==> config.mk <==
export PLATFORM = ihp-sg13g2
export DESIGN_NAME = level_loader
export DESIGN_NICKNAME = d
export VERILOG_FILES = /design/src/rtl/level_loader.sv
export SDC_FILE = /design/constraint.sdc
export NUM_CORES = 2
export LEC_CHECK = 0
export ABC_AREA = 1
export BUFFER_PORTS_ARGS = -buffer_cell sg13g2_buf_4
export CAP_MARGIN = 25
export CORE_ASPECT_RATIO = 0.75
export CORE_MARGIN = 25
export CORE_UTILIZATION = 48
export CTS_CLUSTER_DIAMETER = 100
export DETAILED_ROUTE_END_ITERATION = 12
export PLACE_DENSITY = 0.79
export SYNTH_ARGS = -nofsm -noshare
export SYNTH_HDL_FRONTEND = slang
export SYNTH_SLANG_ARGS = --single-unit
==> constraint.sdc <==
create_clock -name Clk -period 1.4 [get_ports Clk]
set_input_delay 0.14 -clock Clk [delete_from_list [all_inputs] [get_ports Clk]]
set_output_delay 0.14 -clock Clk [all_outputs]
set_load 0.02 [all_outputs]
==> src/rtl/level_loader.sv <==
// Level loader: streams one level's 40 ROM words into shadow tables, commits them on frame_start.
// Latency: 41 cycles from accepted load_req to PEND; tables update on the first frame_start seen in PEND.
// Backpressure: none; load_req is ignored (not queued) while busy, frame_start is ignored outside PEND.
//
// Ports:
//   Clk, reset_n        clock, asynchronous active-low reset
//   load_req, level_id  one-cycle load request and level number (sampled in IDLE only)
//   frame_start         vertical-blank pulse; commits a pending load
//   rom_en, rom_addr    level-ROM read port, address = {level, word}
//   rom_data            ROM read data, one cycle after rom_en/rom_addr
//   busy, done          load in progress / one-cycle commit pulse
//   info_*              committed ground, fence, spike and exit tables
module level_loader #(
  parameter int N_GROUND = 16,
  parameter int N_FENCE  = 16,
  parameter int N_SPIKE  = 6
) (
  input  logic                      Clk,
  input  logic                      reset_n,
  input  logic                      load_req,
  input  logic [2:0]                level_id,
  input  logic                      frame_start,
  output logic                      rom_en,
  output logic [8:0]                rom_addr,
  input  logic [28:0]               rom_data,
  output logic                      busy,
  output logic                      done,
  output logic [N_GROUND-1:0][28:0] info_ground,
  output logic [N_FENCE-1:0][28:0]  info_fence,
  output logic [N_SPIKE-1:0][20:0]  info_spince,
  output logic [1:0][9:0]           info_exit
);

  // Word layout inside a level: ground, fence, spike, then the two exit words.
  localparam int FENCE_BASE = N_GROUND;
  localparam int SPIKE_BASE = N_GROUND + N_FENCE;
  localparam int EXIT_BASE  = SPIKE_BASE + N_SPIKE;
  localparam logic [5:0] LAST_WORD = 6'(EXIT_BASE + 1);

  typedef enum logic [1:0] {IDLE, READ, DRAIN, PEND} state_t;

  state_t state_q, state_d;
  logic [5:0] cnt_q, cnt_d;
  logic [2:0] id_q, id_d;
  logic       rd_vld_q, rd_vld_d;   // a ROM word is arriving this cycle
  logic [5:0] rd_idx_q, rd_idx_d;   // which word is arriving
  logic       done_q, done_d;

  logic [N_GROUND-1:0][28:0] sh_ground_q, sh_ground_d;
  logic [N_FENCE-1:0][28:0]  sh_fence_q, sh_fence_d;
  logic [N_SPIKE-1:0][20:0]  sh_spike_q, sh_spike_d;
  logic [1:0][9:0]           sh_exit_q, sh_exit_d;

  logic [N_GROUND-1:0][28:0] info_ground_q, info_ground_d;
  logic [N_FENCE-1:0][28:0]  info_fence_q, info_fence_d;
  logic [N_SPIKE-1:0][20:0]  info_spike_q, info_spike_d;
  logic [1:0][9:0]           info_exit_q, info_exit_d;

  always_comb begin
    state_d       = state_q;
    cnt_d         = cnt_q;
    id_d          = id_q;
    done_d        = 1'b0;
    rd_vld_d      = (state_q == READ);
    rd_idx_d      = cnt_q;
    sh_ground_d   = sh_ground_q;
    sh_fence_d    = sh_fence_q;
    sh_spike_d    = sh_spike_q;
    sh_exit_d     = sh_exit_q;
    info_ground_d = info_ground_q;
    info_fence_d  = info_fence_q;
    info_spike_d  = info_spike_q;
    info_exit_d   = info_exit_q;

    case (state_q)
      IDLE: begin
        // load_req wins over a coincident frame_start: nothing is pending here.
        if (load_req) begin
          id_d    = level_id;
          cnt_d   = 6'd0;
          state_d = READ;
        end
      end
      READ: begin
        // Counter parks on the last word so rom_addr holds it afterwards.
        if (cnt_q == LAST_WORD) state_d = DRAIN;
        else                    cnt_d   = cnt_q + 6'd1;
      end
      DRAIN: state_d = PEND;
      PEND: begin
        if (frame_start) begin
          info_ground_d = sh_ground_q;
          info_fence_d  = sh_fence_q;
          info_spike_d  = sh_spike_q;
          info_exit_d   = sh_exit_q;
          done_d        = 1'b1;
          state_d       = IDLE;
        end
      end
      default: state_d = IDLE;
    endcase

    // Route the returning word into its shadow slot; surplus high bits drop off.
    if (rd_vld_q) begin
      for (int i = 0; i < N_GROUND; i++)
        if (rd_idx_q == 6'(i)) sh_ground_d[i] = rom_data;
      for (int i = 0; i < N_FENCE; i++)
        if (rd_idx_q == 6'(FENCE_BASE + i)) sh_fence_d[i] = rom_data;
      for (int i = 0; i < N_SPIKE; i++)
        if (rd_idx_q == 6'(SPIKE_BASE + i)) sh_spike_d[i] = rom_data[20:0];
      for (int i = 0; i < 2; i++)
        if (rd_idx_q == 6'(EXIT_BASE + i)) sh_exit_d[i] = rom_data[9:0];
    end
  end

  always_ff @(posedge Clk or negedge reset_n) begin
    if (!reset_n) begin
      state_q       <= IDLE;
      cnt_q         <= '0;
      id_q          <= '0;
      rd_vld_q      <= 1'b0;
      rd_idx_q      <= '0;
      done_q        <= 1'b0;
      sh_ground_q   <= '0;
      sh_fence_q    <= '0;
      sh_spike_q    <= '0;
      sh_exit_q     <= '0;
      info_ground_q <= '0;
      info_fence_q  <= '0;
      info_spike_q  <= '0;
      info_exit_q   <= '0;
    end else begin
      state_q       <= state_d;
      cnt_q         <= cnt_d;
      id_q          <= id_d;
      rd_vld_q      <= rd_vld_d;
      rd_idx_q      <= rd_idx_d;
      done_q        <= done_d;
      sh_ground_q   <= sh_ground_d;
      sh_fence_q    <= sh_fence_d;
      sh_spike_q    <= sh_spike_d;
      sh_exit_q     <= sh_exit_d;
      info_ground_q <= info_ground_d;
      info_fence_q  <= info_fence_d;
      info_spike_q  <= info_spike_d;
      info_exit_q   <= info_exit_d;
    end
  end

  assign rom_en      = (state_q == READ);
  assign rom_addr    = {id_q, cnt_q};
  assign busy        = (state_q != IDLE);
  assign done        = done_q;
  assign info_ground = info_ground_q;
  assign info_fence  = info_fence_q;
  assign info_spince = info_spike_q;
  assign info_exit   = info_exit_q;

endmodule

# Word level (Yosys, flattened, before mapping)
# Cells that the tools add are included.
word_totals:
  regBits: 2167
  elab_cells: 191
op_classes:
  n_addsub: 1
  n_eq_ne: 47
  muxes: 9
  reduce_logical: 48
ops:
  columns: ["operator", "n"]
  rows:
  - ["$eq A6 B5 Y1 const B", 16]
  - ["$reduce_and A2 Y1", 42]
  - ["$eq A6 B6 Y1 const B", 9]
  - ["$eq A6 B4 Y1 const B", 8]
  - ["$eq A6 B3 Y1 const B", 4]
  - ["$eq A6 B2 Y1 const B", 2]
  - ["$mux W6", 2]
  - ["$pmux W6 S2", 1]
  - ["$pmux W2 S4", 1]
  - ["$add A6 B1 Y6 const B", 1]
  - ["$eq A6 B1 Y1 const B", 1]
  - ["$logic_not A6 Y1", 1]
  - ["$mux W2", 3]
  - ["$ne A2 B2 Y1 const B", 3]
  - ["$reduce_and A3 Y1", 2]
  - ["$eq A2 B2 Y1 const B", 2]
  - ["$reduce_bool A2 Y1", 2]
  - ["$eq A2 B1 Y1 const B", 1]
  - ["$logic_not A2 Y1", 1]
  - ["$mux W1", 2]
  - ["$ne A2 B1 Y1 const B", 1]

# Longest topological paths before layout
logic_depth:
  word_depth: 3
  mapped_depth: 10
  depth_no_buf: 7

# Worst setup path after synthesis
# OpenSTA, ideal clock, no wires.
synth_path:
  path_kind: "flip-flop to flip-flop"
  start: "register rd_vld_q"
  end: "register sh_ground_q[240] (netlist bit)"
  arrival_ns: 0.878
  required_ns: 1.272
  setup_slack_ns: 0.394
  stages_incl_launch_ff: 10
  n_path_buf: 5
  synth_period_minus_slack_ns: 1.006
  cell_sequence: "dfrbpq_1 inv_2 nor3_1 buf_4 buf_16 nand2_1 buf_4 buf_8 buf_16 o21ai_1"
synth_between:
  elab_chain_cells: 1
synth_rtl:
  columns: ["item", "line", "rtl"]
  rows:
  - ["from (decl)", "45", "logic rd_vld_q, rd_vld_d;"]
  - ["from (signal assigned)", "136", "rd_vld_q <= rd_vld_d;"]
  - ["$reduce_and A2 Y1 (no source line)", null, null]
  - ["to (signal assigned)", "139", "sh_ground_q <= sh_ground_d;"]
  - ["to (decl)", "49", "logic [N_GROUND-1:0][28:0] sh_ground_q, sh_ground_d;"]
# Every way passes these cells.
# A chain may end at the register's enable or synchronous reset.

# Worst setup path in the final report
layout_path:
  start: "register rd_idx_q[0]"
  end: "register sh_fence_q[339] (netlist bit)"
layout_between:
  elab_chain_cells: 2
layout_rtl:
  columns: ["item", "line", "rtl"]
  rows:
  - ["from (decl)", "46", "logic [5:0] rd_idx_q, rd_idx_d;"]
  - ["from (signal assigned)", "137", "rd_idx_q <= rd_idx_d;"]
  - ["$eq A6 B5 Y1", "108", "if (rd_idx_q == 6'(FENCE_BASE + i)) sh_fence_d[i] = rom_data;"]
  - ["$reduce_and A2 Y1 (no source line)", null, null]
  - ["to (signal assigned)", "140", "sh_fence_q <= sh_fence_d;"]
  - ["to (decl)", "50", "logic [N_FENCE-1:0][28:0] sh_fence_q, sh_fence_d;"]
# Every way passes these cells.

==> results.md <==
- Synth warn: 1
- WP data arrival: 1690 ps
- Crit Path Max Fanout: 7
- Worst path max stage delay: approximately 250 ps
- Max-cap check violation count: 0
- Gr busiest metal: Metal2
- Terminus of the critical flop-to-flop path: sh_fence_q[339]
- Metal3 Wirelength: 189,000 um
- Max-fanout violation count: 2
- 1st-pass router iterations: 5
- Metal4 wire len: about 22,000 um
- # clock sinks: 2,167
- Clock slew at reported path FFs: approximately 30 ps
- Average size of a mapped cell: roughly 25 um^2
- Die height: between 500 and 600 um
- Vias in the first global route: ~60,000
- Routing usage on Metal3: 0.224
- Global Route Usage Sum: 0.136
- Initial antenna violation count: 8
- Gr ovfl total: 0
- Failing checks: fanout limit
- Ys flop type: dfrbpq_1
- Clock Skew: roughly 14 ps
- Synthesized netlist cell count: slightly above 6,000
- Filler cells: approximately 13,000
- Metal2 Track Usage GR: 0.314
- Fraction of the mapped netlist area in simple logic gates: 0.0596
- Lkg Pwr: just under 10,000 nW
- Clk root buf: buf_16
- # IOs: 1,122
- Cell taking the most area after synthesis: dfrbpq_1
- Tmin final: roughly 1400 ps
- CP Cell Sequence: nand2_2, nor3_2, buf_1, nand2_1, buf_4, buf_2, buf_1, nand2_1, o21ai_1
- Max Slew Vio Count: 0
- First-pass GRT wire length: ~570,000 um
- Power Total: 252 mW
- Worst VDD drop: 55,100 uV
- Relative slew slack: 0.804
- Largest family of logic cells by synthesized area: multiplexers
- Synthesis-stage register bit count: between 2,000 and 2,500
- Place WS: -166 ps
- PnR worst setup slack: around 35 ps
- Synth top area cells: dfrbpq_1 70%, mux2_1 12%, o21ai_1 6.7%
- Hold WC Path Type: input port to async pin
- Core area: about 0.31 mm^2
- # setup viols final: 0
- Vias per cell: ~6.9
- Final Instance Area: just under 0.2 mm^2
- Port Buffers: roughly 1,100
- Number of library cell types mapped by synthesis: 27
- R2R cell count: 9
- CTS Buffer Depth: 4
- Register area share after synthesis: 0.696
- Largest net degree at the start of global routing: 17
- R2r startpoint: rd_idx_q[0]
- Syn nets: ~6,200
- Final Wtd Congestion: 0.601
- Drc violations: 0
- Initial cell density of the core: 0.485
- Max Clock Freq: ~730 MHz
- Startpoint types: flop
- Worst-Skew Late Latency: 450 ps
- Synth top cells by count: 2,167 x dfrbpq_1, 1,152 x nand2_1, 1,125 x o21ai_1, 1,029 x mux2_1, 207 x buf_4
- Pwr/cell area: around 1300 mW/mm^2
- Post-DP Area: about 0.17 mm^2
- Final hold vios: 0
- DIE AREA: between 0.3 and 0.4 mm^2
- Die width: about 700 um
- Worst reg2reg setup slack: 40 ps
- Metal2 Wirelength: 204,000 um
- TritonCTS clock tree: done
- N_taps: 0
- CP max stage cell: dfrbpq_1
- DR vias: a little under 60,000
- Layout cell share with drive strength beyond 1: 0.246
- Area Growth Syn to Fin: 26.7%
- GRT Metal4 Usage: 0.0126
- Status: finished, violations left
- Post-route ant nets: 0
- Most common cell in the netlist: dfrbpq_1
- Post-synth top area share: 0.696
- Fin crit share: 0.975
- Post-Syn Area: ~0.15 mm^2
- Area fraction in compound gates after synthesis: 0.0671
- Total CTS buffers: about 360
- H-tree depth: 6
- Final-stage net count: ~8,500
- Mux cell area share after synthesis: 0.122
- CP Capture Type: flop
- Post-synthesis xor/xnor area fraction: 0
- First DRT Iteration DRCs: 4,461
- HPWL after detailed placement: 320,000 um
- Post-Route WL: ~420,000 um
- Setup Crit Path Kind: flop to flop
- Std-Cell Rows: roughly 130
- Drt wl/cell: 48.5 um
- Worst Tran Pin Value: 490 ps
- CP required: roughly 1700 ps
## worst max path at each step
stage                startpoint               end  depth (start not counted)
floorplan              rd_vld_q  sh_ground_q[240]                          9
global placement    rd_idx_q[2]  sh_ground_q[236]                          6
detailed placement      reset_n  sh_ground_q[367]                          6
CTS                 rd_idx_q[2]   sh_fence_q[141]                          7
global route        rd_idx_q[0]   sh_fence_q[339]                          9
finish              rd_idx_q[0]   sh_fence_q[339]                          9
## through the flow
stage / cells / setup TNS (ps) / hold slack (ps) / util
4_1_cts: 8522 / 0 / 135 / 0.613
3_5_place_dp: 8076 / -14740 / 277 / 0.553
5_1_grt: 8545 / -415 / 145 / 0.614
3_3_place_gp: 8060 / -3780 / 275 / 0.552
6_report: 8549 / 0 / 241 / 0.614
2_1_floorplan: 6148 / 0 / 233 / -
## placed cells by master, fill, tap and decap left out, drive strengths merged
cell type	netlist	layout
nand2	1177	1177
dlygate4sd3	0	37
nor3	5	5
nand2b	4	4
a21oi	3	3
antennanp	0	4
nand4	1	1
nor2b	4	4
buf	511	2866
mux2	1029	1029
inv	90	95
nand3	10	10
o21ai	1125	1125
nand3b	2	2
dfrbpq	2167	2167
nor4	1	1
nor2	19	19
## registers in the layout (all words and copies together), names as in the netlist
register     cells
sh_ground_q    464
done             1
state_q          2
info_fence     464
sh_exit_q       20
info_spince    126
info_ground    464
rd_idx_q         6
cnt_q            6
info_exit       20
sh_fence_q     464
sh_spike_q     126
rd_vld_q         1
id_q             3
## cells by family (layout without fill, tap and decap cells)
kind of cell / after synthesis / count (layout)
DFF: 2167 / 2167
and+or+nand+nor: 1223 / 1223
AOI/OAI and AO/OA: 1128 / 1128
muxes: 1029 / 1029
buffers and inverters: 601 / 2998
other: 0 / 4
## critical path: cells and delay by family, from the launching register on
family | cells | cell delay [ps]
buffers and inverters | 4 | 520
and+or+nand+nor | 4 | 400
AOI/OAI and AO/OA | 1 | 60
DFF | 1 | 250
## per-layer routing
layer	vias to the layer above	part of all wire
Metal5	-	0.0033
Metal4	64	0.052
Metal3	2047	0.45
Metal2	29500	0.49
Metal1	27400	-
## timing repair
action,4_1_cts,5_1_grt
resized for setup,10,28
setup buffers,1,24
endpoints found under the setup margin,117,441
hold buffers,37,0
hold endpoints to repair,85,0
gates cloned,0,0
pin swaps,2,11
## layout make-up
cell class,count,area [um^2],share of cell area
diodes,4,21.8,0.000113
clock buffers,403,18300,0.0946
clock inverters,5,43.5,0.000225
inverters,90,508,0.00263
multi-input cells,3380,38100,0.197
flip-flops and latches,2167,106000,0.549
repair buffers,2500,30100,0.156
## report_power, final
part           switching, mW  internal [mW]  total [mW]
Combinational           26.6           25.5        52.1
Sequential              16.6            122         138
Clock                   19.9           41.9        61.7
No activity file was read; power rests on OpenSTA's default activity.
